**src/rtl/serial_sum_collector.sv**
```systemverilog
// rtl/serial_sum_collector.sv - deserialises an LSB-first serial sum into a parallel word behind a valid/ready handshake
// Optional feature macro: SUM_CARRY_EN (adds the carry_out port and its register)
module serial_sum_collector #(
  parameter int WIDTH = 8,
  parameter int CNT_W = 4
) (
  input  logic             i_clk,
  input  logic             reset,
  input  logic             start,
  input  logic             s_bit,
  input  logic             c_bit,
  input  logic             res_ready,
  output logic             busy,
  output logic             res_valid,
  output logic [WIDTH-1:0] sum_out,
`ifdef SUM_CARRY_EN
  output logic [CNT_W-1:0] bit_cnt,
  output logic             carry_out
`else
  output logic [CNT_W-1:0] bit_cnt
`endif
);

  typedef enum logic [1:0] {
    IDLE    = 2'd0,
    COLLECT = 2'd1,
    DONE    = 2'd2
  } state_t;

  localparam logic [CNT_W-1:0] CNT_LOAD = CNT_W'(WIDTH);
  localparam logic [CNT_W-1:0] CNT_ONE  = CNT_W'(1);
  localparam logic [CNT_W-1:0] CNT_ZERO = '0;

  state_t           state;
  state_t           state_nxt;
  logic [WIDTH-1:0] shreg;
  logic [WIDTH-1:0] shift_val;
  logic             last_bit;
  logic             word_load;
  logic             result_take;

  // Incoming bit enters at the MSB so that after WIDTH shifts the first bit sits at bit 0.
  assign shift_val = {s_bit, shreg[WIDTH-1:1]};

  // Final bit of the word is being sampled this cycle.
  assign last_bit = (state == COLLECT) && (bit_cnt == CNT_ONE);

  // Consumer takes the held result this cycle.
  assign result_take = (state == DONE) && res_ready;

  // A new word is armed from IDLE, or straight out of DONE when the handshake completes.
  assign word_load = start && ((state == IDLE) || result_take);

  // busy is a pure decode of the state register.
  assign busy = (state != IDLE);

  // State register.
  always_ff @(posedge i_clk) begin
    if (reset) begin
      state <= IDLE;
    end else begin
      state <= state_nxt;
    end
  end

  // Next-state selection.
  always_comb begin
    state_nxt = state;
    case (state)
      IDLE: begin
        if (start) begin
          state_nxt = COLLECT;
        end
      end
      COLLECT: begin
        if (bit_cnt == CNT_ONE) begin
          state_nxt = DONE;
        end
      end
      DONE: begin
        if (res_ready) begin
          state_nxt = start ? COLLECT : IDLE;
        end
      end
      default: begin
        state_nxt = IDLE;
      end
    endcase
  end

  // Shift register: cleared when a word is armed, shifts on every COLLECT cycle.
  always_ff @(posedge i_clk) begin
    if (reset) begin
      shreg <= '0;
    end else if (word_load) begin
      shreg <= '0;
    end else if (state == COLLECT) begin
      shreg <= shift_val;
    end
  end

  // Bit counter: loads WIDTH on arm, counts down while collecting, rests at 0 otherwise.
  always_ff @(posedge i_clk) begin
    if (reset) begin
      bit_cnt <= CNT_ZERO;
    end else if (word_load) begin
      bit_cnt <= CNT_LOAD;
    end else if (state == COLLECT) begin
      bit_cnt <= bit_cnt - CNT_ONE;
    end else begin
      bit_cnt <= CNT_ZERO;
    end
  end

  // Result register: captured on the final bit and held (even after the handshake) until the next word completes.
  always_ff @(posedge i_clk) begin
    if (reset) begin
      sum_out <= '0;
    end else if (last_bit) begin
      sum_out <= shift_val;
    end
  end

  // Valid flag: raised with the captured result, dropped only by the handshake.
  always_ff @(posedge i_clk) begin
    if (reset) begin
      res_valid <= 1'b0;
    end else if (last_bit) begin
      res_valid <= 1'b1;
    end else if (result_take) begin
      res_valid <= 1'b0;
    end
  end

`ifdef SUM_CARRY_EN
  // Final adder carry travels alongside the sum and is held with it.
  always_ff @(posedge i_clk) begin
    if (reset) begin
      carry_out <= 1'b0;
    end else if (last_bit) begin
      carry_out <= c_bit;
    end
  end

  logic unused_bits;
  assign unused_bits = shreg[0];
`else
  logic unused_bits;
  assign unused_bits = ^{shreg[0], c_bit};
`endif

endmodule
```
**config.mk**
```make
export PLATFORM = ihp-sg13g2
export DESIGN_NAME = serial_sum_collector
export DESIGN_NICKNAME = d
export VERILOG_FILES = /design/src/rtl/serial_sum_collector.sv
export SDC_FILE = /design/constraint.sdc
export NUM_CORES = 1
export LEC_CHECK = 0
export BUFFER_PORTS_ARGS = -buffer_cell sg13g2_buf_4
export CAP_MARGIN = 20
export CORE_MARGIN = 18
export CORE_UTILIZATION = 49
export CTS_CLUSTER_DIAMETER = 60
export CTS_CLUSTER_SIZE = 7
export DETAILED_ROUTE_END_ITERATION = 12
export HOLD_SLACK_MARGIN = 0.03
export PLACE_DENSITY = 0.76
export REMOVE_ABC_BUFFERS = 1
export SETUP_SLACK_MARGIN = 0.1
export SLEW_MARGIN = 0
export SYNTH_ARGS = -nofsm -noshare
export SYNTH_HDL_FRONTEND = slang
export SYNTH_SLANG_ARGS = --single-unit
```
**constraint.sdc**
```tcl
create_clock -name i_clk -period 0.8 [get_ports i_clk]
set_input_delay 0.16 -clock i_clk [delete_from_list [all_inputs] [get_ports i_clk]]
set_output_delay 0.16 -clock i_clk [all_outputs]
set_load 0.005 [all_outputs]
```
Word level (Yosys, flattened, before mapping)
Cells that the tools add are included.
{"block": "op_classes", "n_addsub": 1, "eq_ne": 6, "mux": 9, "bitwise_logic": 1, "n_reduce_logical": 10}
{"op": "2-to-1 mux 4 bit", "count": 2}
{"op": "2-to-1 mux 2 bit", "count": 3}
{"op": "one-hot mux 2 bit (3 select lines)", "count": 1}
{"op": "equality test 4 x 1 -> 1 bit, second input constant", "count": 1}
{"op": "!= test 2 bit, second input constant", "count": 2}
{"op": "nonzero test 2 bit", "count": 2}
{"op": "subtractor 4 x 1 -> 4 bit, second input constant", "count": 1}
{"op": "logical AND 1 bit", "count": 3}
{"op": "2-to-1 mux 1 bit", "count": 3}
{"op": "AND reduction 3 bit", "count": 1}
{"op": "OR reduction 3 bit", "count": 1}
{"op": "equality test 2 x 1 -> 1 bit, second input constant", "count": 1}
{"op": "equality test 2 bit, second input constant", "count": 1}
{"op": "zero test 2 bit", "count": 1}
{"op": "!= test 2 x 1 -> 1 bit, second input constant", "count": 1}
{"op": "OR reduction 2 bit", "count": 1}
{"op": "logical OR 1 bit", "count": 1}
{"op": "NOT 1 bit", "count": 1}
{"block": "word_totals", "reg_bits": 23, "input_bits": 6, "wordCells": 33}

Longest topological paths before layout
Gate-level depths: netlist (run 1).
{"block": "depth", "word_depth": 5, "ltp_mapped": 5, "depth_no_buf": 3}

Worst setup path before layout (run 1)
No wires, ideal clock.
{"block": "synth_timing", "kind": "register to register", "startpoint": "register state[0]", "endpoint": "register sum_out[6]", "setup_time_ns": 0.122, "t_arrival_ns": 0.769, "required_time_ns": 0.678, "setup_slack_ns": -0.090, "path_stages_with_launch": 6, "n_path_buf": 2, "period_less_slack_ns": 0.890, "cell_sequence": "dfrbpq_1 nor2b_2 buf_8 and3_1 buf_8 mux2_1"}
{"block": "synth_via", "elab_chain_len": 2}
{"item": "start: declaration", "line": "34", "rtl": "state_t state;"}
{"item": "start signal: assignment", "line": "62", "rtl": "state <= state_nxt;"}
{"item": "equality test 2 x 1 -> 1 bit", "line": "46", "rtl": "assign last_bit = (state == COLLECT) && (bit_cnt == CNT_ONE);"}
{"item": "logical AND 1 bit", "line": "46"}
{"item": "end signal: assignment", "line": "120", "rtl": "sum_out <= shift_val;"}
{"item": "end: declaration", "line": "15", "rtl": "output logic [WIDTH-1:0] sum_out,"}
No other way between the ends.
A chain may end at the register's enable or synchronous reset.

Final worst setup path (run 1)
{"block": "layout_timing", "startpoint": "register state[0]", "endpoint": "register res_valid"}
{"block": "layout_via", "elab_chain_len": 3, "elab_cells_between_ends": 6, "classes_between": "2 x eq/ne; 1 x mux; 3 x reduce/logical"}
{"item": "equality test 2 x 1 -> 1 bit or equality test 2 bit (tied branches)", "line": "46, 49"}
{"item": "logical AND 1 bit, on equally long branches", "line": "46, 49"}
{"item": "2-to-1 mux 1 bit or nonzero test 2 bit (tied branches)"}
{"item": "end signal: assignment", "line": "127", "rtl": "res_valid <= 1'b0;"}
{"item": "end signal: assignment", "line": "129", "rtl": "res_valid <= 1'b1;"}
{"item": "end signal: assignment", "line": "131", "rtl": "res_valid <= 1'b0;"}
{"item": "end: declaration", "line": "14", "rtl": "output logic res_valid,"}
Parallel ways exist; a longest one is shown, timed or not.

==> results of run 1 <==
[layer usage]
metal	up-vias	wire length (um)
Metal5	-	0
Metal4	0	140
Metal3	12	1190
Metal2	349	1980
Metal1	438	-
[placed cells by master, fill, tap and decap left out]
cell type	synthesis	final
a21oi_1	3	2
a21oi_2	0	1
and2_1	7	7
and3_1	2	2
buf_1	2	13
buf_2	0	14
buf_4	0	13
buf_8	2	10
dfrbpq_1	22	11
dfrbpq_2	0	11
inv_1	1	2
inv_2	0	1
mux2_1	8	8
mux2_2	7	7
nand2b_1	3	3
nand3_1	1	1
nand3b_1	1	1
nor2_1	4	2
nor2_2	0	2
nor2b_1	18	17
nor2b_2	2	3
nor3_1	2	1
nor3_2	0	1
o21ai_1	3	3
or2_2	1	1
or3_2	1	1
tiehi	1	22
xnor2_1	2	2
[final timing paths]
| kind | endpoint | from | slack, ps |
|---|---|---|---|
| max | res_valid | state[0] | -50 |
| min | state[1] | res_ready | 190 |
| max reg2reg | res_valid | state[0] | -50 |
| min reg2reg | res_valid | res_valid | 370 |
[flip-flops by register name, summed over array words and instances (netlist names)]
name / cells
sum_out: 8
state: 2
bit_cnt: 4
res_valid: 1
shreg: 7
[timing repair]
action,4_1_cts,5_1_grt
resized for setup,19,14
pin swaps,6,3
cloned,0,0
hold endpoints to repair,0,0
endpoints found under the setup margin,27,36
hold buffers,0,0
setup buffers,6,4
[through the flow]
| step | cell area (sq um) | setup TNS [ps] | setup slack [ps] | hold WS [ps] | util, % |
|---|---|---|---|---|---|
| floorplan | 2010 | -2010 | -216 | 213 | - |
| global placement | 2430 | -50.6 | -11.6 | 305 | 64.9 |
| detailed placement | 2430 | -114 | -28.2 | 356 | 64.9 |
| CTS | 2630 | -336 | -52.0 | 182 | 70.3 |
| global route | 2710 | -1570 | -99.6 | 173 | 72.4 |
| finish | 2710 | -534 | -47.2 | 185 | 72.4 |
[cell type report]
cell class / instances / area (sq um)
Sequential cell: 22 / 1100
Fill cell: 166 / 1030
Multi-Input combinational cell: 65 / 791
Timing Repair Buffer: 45 / 601
Tie cell: 22 / 160
Clock buffer: 5 / 45.4
Clock inverter: 2 / 10.9
Inverter: 1 / 7.26
[cell families (layout without fill, tap and decap cells)]
| family | Yosys count | after routing | share of synthesized area, % |
|---|---|---|---|
| AOI/OAI and AO/OA | 6 | 6 | 2.84 |
| xor gates and xnor gates | 2 | 2 | 1.51 |
| buffers and inverters | 5 | 53 | 3.50 |
| DFF | 22 | 22 | 56.1 |
| muxes | 15 | 15 | 14.8 |
| other | 1 | 22 | 0.378 |
| and+or+nand+nor | 42 | 42 | 20.8 |
[power groups by stage]
stage	logic, mW	clock network [mW]	registers (mW)
floorplan	0.116	0	1.56
global placement	0.236	0	1.56
detailed placement	0.243	0	1.56
CTS	0.301	0.380	1.53
global route	0.342	0.426	1.53
finish	0.315	0.365	1.54
[critical path, delay by kind of cell (launching register included)]
family	cells	cell delay [ps]
and+or+nand+nor	2	300
buffers and inverters	1	110
DFF	1	200
AOI/OAI and AO/OA	1	120
==> summary.md, run 1 <==
| Metric | Value |
|---|---|
| Status | `finished with violations` |
| Violated checks | `negative setup slack` |
| DRC viols | `0` |
| Most frequent cell after synthesis | `dfrbpq_1` |
| WP data arrival | `920 ps` |
| Crit Path Max Fanout | `3` |
| Final Total Pwr | `2.22 mW` |
| Die Wd | `98.6 um` |
| Buffers on Ports | `18` |
| Clock share of power | `16.5%` |
| First-pass GRT wire length | `5540 um` |
| Register area share after synthesis | `56.1%` |
| Clk root buf | `buf_2` |
| Slew headroom | `92.9%` |
| CP endpoint kind | `flop` |
| Clk sinks | `22` |
| IO Count | `20` |
| Avg Vias per Cell | `4.93` |
| Internal power | `1.85 mW` |
| Placement Rows | `16` |
| CTS tree | `built` |
| Routed vias | `799` |
| Top cells by count, synth | `dfrbpq_1, nor2b_1, mux2_1` |
| Hold Vio Cnt, Final | `0` |
| Post-Syn Instances | `93` |
| Top FF cell, synth | `dfrbpq_1` |
| Initial antenna violation count | `0` |
| Vias in the first global route | `869` |
| Gr busiest metal | `Metal2` |
| Max Clock Freq | `1180 MHz` |
| H-tree levels | `2` |
| Final number of setup-violating endpoints | `21` |
| Worst Path Required | `870 ps` |
| Max-fanout violation count | `0` |
| Final Max Slew Viols | `0` |
| Synth top area cells | `dfrbpq_1, nor2b_1, mux2_1` |
| Worst Tran Pin Value | `179 ps` |
| Inst Count DP | `145` |
| Worst Setup Path Type | `reg -> reg` |
| Min-Delay Path Class | `in -> reg` |
| # Taps | `0` |
| Initial core utilization | `51.3%` |
| Yosys top cell by area | `dfrbpq_1` |
| Clock transition at path regs | `70 ps` |
| Switch share | `16.7%` |
| Fraction of layout cells with a size suffix above 1 | `40.1%` |
| Cell breakdown of the critical path | `nor2b_2 -> buf_2 -> nand3_1 -> a21oi_2` |
| Slowest stage cell, crit path | `dfrbpq_1` |
| Final Cycle Share | `106%` |
| Die area | `0.00972 sq mm` |
| Reg2Reg Depth | `4` |
| Metal4 global-route usage | `0.311%` |
| Max stage delay on crit path | `200 ps` |
| Core area | `0.00374 sq mm` |
| Power share of the combinational group | `14.2%` |
| GR Layer Usage Metal3 | `7.20%` |
| Ys Warns | `1` |
| Routed WL per cell | `20.4 um` |
| Post-synth top area share | `56.1%` |
| Setup ws final | `-47.2 ps` |
| DP HPWL | `2370 um` |
| Clk Latency, worst-skew pair | `200 ps` |
| Cell Count, Final, Fillers Out | `162` |
| Synth cell types | `21` |
| Largest net degree at the start of global routing | `9` |
| Pleak | `86.7 nW` |
| Post-route ant nets | `0` |
| Inserted Clock Buffers | `5` |
| WHS Path Cells | `3` |
| Antenna cells | `0` |
| Clock buffer depth | `2` |
| RSZ-0062 raised after global routing | `yes` |
| P_sw | `369 uW` |
| Cell Area, Synth | `0.00192 sq mm` |
| Flop pwr share | `69.3%` |
| Area Overhead vs Synth | `41.3%` |
| Final Critical Period | `847 ps` |
| Post-Syn Area per Cell | `20.6 sq um` |
| Worst Setup Start Kind | `flop` |
| GR Util All Layers | `5.57%` |
| GR Overflow Total | `0` |
| FF+latch count, synth | `22` |
| Max-Cap Viols | `0` |
| Pwr per Cell Area | `817 mW/mm^2` |
| NumNets Final | `168` |
| Worst-case clock skew | `2.00 ps` |
| VDD IR max | `8.55 mV` |
| Wirelength, routed | `3310 um` |
| Metal2 usage | `16.0%` |
| Die height | `98.6 um` |
| 1st-iter DRT viols | `53` |
| Final GP Congestion | `0.472` |
| Drt first pass iters | `4` |
Power figures use the tool's default switching activity.
==> inputs of run 2 (changes only) <==
CTS_BUF_LIST = sg13g2_buf_16   (was default)
==> run 2 against run 1 <==
The flow still finishes with violations (negative setup slack). First-iteration DRC count grew 13%. Non-clock buffer count decreased by 7. Power is 39% higher. Core utilization increased by 1.2 points. Sequential share of layout area shrank 1.2 points. Combinational power down 13%. Flip-flop and latch count did not move. Highest routed layer unchanged.
==> summary.md, run 2 (same netlist as run 1, synthesis figures left out) <==
| Metric | Value |
|---|---|
| Setup ws final | `-52.2 ps` |
| Core area | `0.00374 sq mm` |
| Worst Path Required | `820 ps` |
| Flop pwr share | `50.4%` |
| Worst Setup Path Type | `reg -> reg` |
| Biggest regs | `sum_out: 8 flops, shreg: 7 flops, bit_cnt: 4 flops` |
| Hold Vio Cnt, Final | `0` |
| Initial antenna violation count | `0` |
| Die Wd | `98.6 um` |
| IO Count | `20` |
| Internal power | `2.61 mW` |
| CP endpoint kind | `flop` |
| Pleak | `85.8 nW` |
| Crit Path Max Fanout | `7` |
| Avg Vias per Cell | `4.85` |
| Clock transition at path regs | `20 ps` |
| Most frequent cells in the layout | `tiehi, dfrbpq_1, nor2b_1` |
| Antenna cells | `0` |
| Vias in the first global route | `832` |
| NumNets Final | `161` |
| Hold buffer count at CTS | `0` |
| Worst Setup Start Kind | `flop` |
| Switch share | `15.0%` |
| DRC viols | `0` |
| Slew headroom | `94.2%` |
| Final Critical Period | `852 ps` |
| Final Cell Area | `0.00276 sq mm` |
| Max Clock Freq | `1170 MHz` |
| Routed vias | `751` |
| Area Overhead vs Synth | `43.6%` |
| Inst Count DP | `145` |
| VDD IR max | `9.41 mV` |
| Reg2Reg Setup Slack | `-50 ps` |
| WP data arrival | `870 ps` |
| Buffers on Ports | `18` |
| Most common cell after layout, fill and taps aside | `tiehi` |
| Initial core utilization | `51.3%` |
| GR Util All Layers | `5.33%` |
| Worst-case clock skew | `0.472 ps` |
| Drt first pass iters | `2` |
| Clock share of power | `40.7%` |
| Hold WS | `259 ps` |
| Clk root buf | `buf_16` |
| Power share of the combinational group | `9.0%` |
| Placement Rows | `16` |
| First-pass GRT wire length | `5360 um` |
| Min-Delay Path Class | `in -> reg` |
| Inserted Clock Buffers | `5` |
| P_sw | `460 uW` |
| Final Cycle Share | `107%` |
| Largest register FFs | `8` |
| Pwr per Cell Area | `1120 mW/mm^2` |
| Die height | `98.6 um` |
| Post-route ant nets | `0` |
| H-tree levels | `2` |
| Fill cells | `160` |
| Largest Register | `sum_out` |
| DP HPWL | `2370 um` |
| # Taps | `0` |
| GR Overflow Total | `0` |
| Max-fanout violation count | `0` |
| Clk sinks | `22` |
| Clk Latency, worst-skew pair | `130 ps` |
| CTS tree | `built` |
| Final Max Slew Viols | `0` |
| Clock buffer depth | `2` |
| Routed WL per cell | `20.1 um` |
| 1st-iter DRT viols | `60` |
| Cell Count, Final, Fillers Out | `155` |
| Status | `finished with violations` |
| Largest net degree at the start of global routing | `9` |
| Max-Cap Viols | `0` |
| Worst Tran Pin Value | `145 ps` |
| Final GP Congestion | `0.472` |
| Violated checks | `negative setup slack` |
| Instance area at placement | `0.00243 sq mm` |
| Wirelength, routed | `3110 um` |
| Fraction of layout cells with a size suffix above 1 | `33.5%` |
| RSZ-0062 raised after global routing | `yes` |
| Die area | `0.00972 sq mm` |
| Final number of setup-violating endpoints | `15` |
run 2: area by class of cell:
| class | count | area (sq um) | area share, % |
|---|---|---|---|
| Inverter | 1 | 5.44 | 0.197 |
| Tie cell | 22 | 160 | 5.79 |
| Clock buffer | 5 | 227 | 8.23 |
| Timing Repair Buffer | 38 | 479 | 17.4 |
| Multi-Input combinational cell | 65 | 793 | 28.8 |
| Sequential cell | 22 | 1080 | 39.2 |
| Clock inverter | 2 | 10.9 | 0.395 |
run 2: power by group through the flow:
| stage | combinational (mW) | sequential, mW | clock [mW] |
|---|---|---|---|
| floorplan | 0.116 | 1.56 | 0 |
| global placement | 0.236 | 1.56 | 0 |
| detailed placement | 0.243 | 1.56 | 0 |
| CTS | 0.249 | 1.55 | 1.27 |
| global route | 0.300 | 1.55 | 1.32 |
| finish | 0.275 | 1.55 | 1.25 |
run 2: worst max-delay path, cell delays in order, from the launching register on:
cell and delay (ps):
dfrbpq_1 170, nor2b_2 120, buf_2 100, buf_8 80, mux2_2 180, and2_1 90
run 2: metal layers:
layer,global-route usage [%],vias up,wire [um]
Metal2,14.9,314,1940
Metal4,0,0,30
Metal5,0,-,0
Metal1,-,429,-
Metal3,7.39,8,1130
run 2: final timing paths:
path,startpoint,endpoint,depth (start not counted)
setup / recovery,state[0],shreg[2],5
hold / removal,res_ready,state[1],3
setup reg to reg,state[0],shreg[2],5
hold reg to reg,bit_cnt[0],bit_cnt[0],2
run 2: repair_timing:
item / CTS / global route
endpoints found under the setup margin: 25 / 25
hold endpoints to repair: 0 / 0
setup buffers: 0 / 3
pin swaps: 4 / 4
gates resized for setup: 5 / 10
run 2: through the flow:
step / worst slack [ps] / setup TNS [ps] / utilization (%) / power (mW)
6_report: -52.2 / -309 / 73.6 / 3.07
5_1_grt: -81.3 / -880 / 73.6 / 3.17
4_1_cts: -30.3 / -152 / 71.8 / 3.07
3_5_place_dp: -28.2 / -114 / 64.9 / 1.80
3_3_place_gp: -11.6 / -50.6 / 64.9 / 1.79
2_1_floorplan: -216 / -2010 / - / 1.68
==> inputs of run 3 (changes only) <==
PLACE_DENSITY = default   (was 0.76)
PLACE_DENSITY_LB_ADDON = 0.05   (was default)
==> run 3 against run 2 <==
Clock power about the same. Setup slack improved by 14 ps. The flow still finishes with violations (negative setup slack). Core utilization decreased by 0.53 points. Via count decreased by 4.9%. Register-to-register slack about the same. Combinational power about the same. Power decreased by 0.10%. Worst hold slack improved by 2.3 ps. Design area decreased by 0.72%. First-iteration DRC count decreased by 67%. Maximum frequency increased by 1.7%. Critical path depth decreased by 1.
==> summary.md, run 3 (same netlist as run 1, synthesis figures left out) <==
| Metric | Value |
|---|---|
| Status | `finished with violations` |
| Violated checks | `negative setup slack` |
| Most common cell after layout, fill and taps aside | `tiehi` |
| Cell breakdown of the critical path | `nor2b_2 -> and3_1 -> buf_8 -> mux2_1` |
| Worst Tran Pin Value | `114 ps` |
| GR Util All Layers | `4.70%` |
| Post-route ant nets | `0` |
| RR Startpoint | `state[0]` |
| Hold Startpoint | `res_ready` |
| Slowest stage cell, crit path | `dfrbpq_1` |
| Clk Latency, worst-skew pair | `130 ps` |
| Largest Register | `sum_out` |
| Clk root buf | `buf_16` |
| Endpoint, Worst Hold | `state[1]` |
| WHS Path Cells | `3` |
| DRC viols | `0` |
| GR Overflow Total | `0` |
| Largest net degree at the start of global routing | `9` |
| Worst Path Buf+Inv | `1` |
| Inst Count DP | `143` |
| Vias in the first global route | `798` |
| Die area | `0.00972 sq mm` |
| Final Total Pwr | `3.07 mW` |
| Antenna cells | `0` |
| Inserted Clock Buffers | `5` |
| Min-Delay Path Class | `in -> reg` |
| Max Clock Freq | `1190 MHz` |
| Final Max Slew Viols | `0` |
| Drt first pass iters | `3` |
| Clk sinks | `22` |
| Fraction of layout cells with a size suffix above 1 | `32.0%` |
| Clock buffer depth | `2` |
| 1st-iter DRT viols | `20` |
| RSZ-0062 raised after global routing | `yes` |
| Reg2Reg Setup Slack | `-40 ps` |
| Final GP Congestion | `0.457` |
| Reg2Reg Depth | `4` |
| VDD IR max | `4.97 mV` |
| Initial core utilization | `51.3%` |
| Wirelength, routed | `2890 um` |
| DP HPWL | `2190 um` |
| Max stage delay on crit path | `170 ps` |
| Slew headroom | `95.5%` |
| Worst Setup Start Kind | `flop` |
| Hold Vio Cnt, Final | `0` |
| Final Cell Area | `0.00274 sq mm` |
| Setup ws final | `-38.1 ps` |
| Reg2reg end | `sum_out[3]` |
| Final Critical Period | `838 ps` |
| Avg Vias per Cell | `4.67` |
| Most frequent cells in the layout | `tiehi, dfrbpq_1, buf_4` |
| WP data arrival | `850 ps` |
| Clock transition at path regs | `20 ps` |
| Die Wd | `98.6 um` |
| Placement Rows | `16` |
| Die height | `98.6 um` |
| CTS tree | `built` |
| Worst Path Required | `810 ps` |
| Pwr per Cell Area | `1120 mW/mm^2` |
| Routed WL per cell | `18.9 um` |
| CP endpoint kind | `flop` |
| # Taps | `0` |
| Instance area at placement | `0.00242 sq mm` |
| NumNets Final | `159` |
| Largest register FFs | `8` |
| IO Count | `20` |
| Max-Cap Viols | `0` |
| Core area | `0.00374 sq mm` |
| Final number of setup-violating endpoints | `10` |
| Initial antenna violation count | `0` |
| Biggest regs | `sum_out: 8 flops, shreg: 7 flops, bit_cnt: 4 flops` |
| Cell Count, Final, Fillers Out | `153` |
| Area Overhead vs Synth | `42.5%` |
| Hold buffer count at CTS | `0` |
| H-tree levels | `2` |
| Buffers on Ports | `18` |
| Worst-case clock skew | `1.27 ps` |
| Pleak | `86.6 nW` |
| Final Cycle Share | `105%` |
| Crit Path Max Fanout | `8` |
| Crit path max-delay family | `simple AND/OR/NAND/NOR gates` |
| First-pass GRT wire length | `4790 um` |
| Max-fanout violation count | `0` |
| Routed vias | `714` |
| Worst Setup Path Type | `reg -> reg` |
## run 3: changes by cell type in the layout (fill, tap and decap cells not counted)
cell and delta:
dfrbpq_1 +1, buf_4 +1, dfrbpq_2 -1, nand2b_1 +1, buf_2 -2, nand2b_2 -1, nor2b_2 +1, a21oi_2 -1
a21oi_1 +1, buf_1 -1, nor2b_1 -1
## run 3: stage by stage
step / hold WS [ps] / setup WS (ps) / utilization, % / TNS (ps)
2_1_floorplan: 213 / -216 / - / -2010
3_3_place_gp: 302 / -38.2 / 64.5 / -262
3_5_place_dp: 306 / -57.3 / 64.5 / -429
4_1_cts: 253 / -41.8 / 72.2 / -277
5_1_grt: 263 / -77.7 / 73.1 / -824
6_report: 261 / -38.1 / 73.1 / -262
## run 3: layout make-up
| class | instances | area [sq um] |
|---|---|---|
| sequential | 22 | 1080 |
| multi-input combinational | 65 | 786 |
| fill | 167 | 1010 |
| inverter | 1 | 5.44 |
| clock inverter | 2 | 10.9 |
| tie | 22 | 160 |
| timing repair buffer | 36 | 468 |
| clock buffer | 5 | 227 |
## run 3: worst max path at each step
stage | start | end | cells past startpoint
detailed placement | state[0] | sum_out[3] | 4
global route | state[0] | sum_out[3] | 4
floorplan | state[0] | sum_out[1] | 3
finish | state[0] | sum_out[3] | 4
CTS | state[0] | sum_out[3] | 4
global placement | state[0] | sum_out[3] | 4
## run 3: worst register-to-register path, stage by stage, from the launching register on
cell and delay [ps]:
dfrbpq_1 170, nor2b_2 140, and3_1 150, buf_8 100
mux2_1 160
## run 3: repair_timing
item                       CTS  global route
setup endpoints to repair   25            23
hold endpoints to repair     0             0
pin swaps                    4             1
setup buffers                2             1
gates resized for setup      6             6
## run 3: where the power goes
part	total, mW	internal [mW]	switching, mW
Sequential	1.55	1.54	0.00981
Clock	1.25	0.916	0.333
Combinational	0.276	0.163	0.113
## run 3: routing by layer
metal,routed length (um),vias to the layer above,share of wire [%],GRT usage [%]
Metal1,-,419,-,-
Metal2,1670,293,58,11.6
Metal3,1220,2,42,7.70
Metal4,7,0,0.24,0
Metal5,0,-,0,0
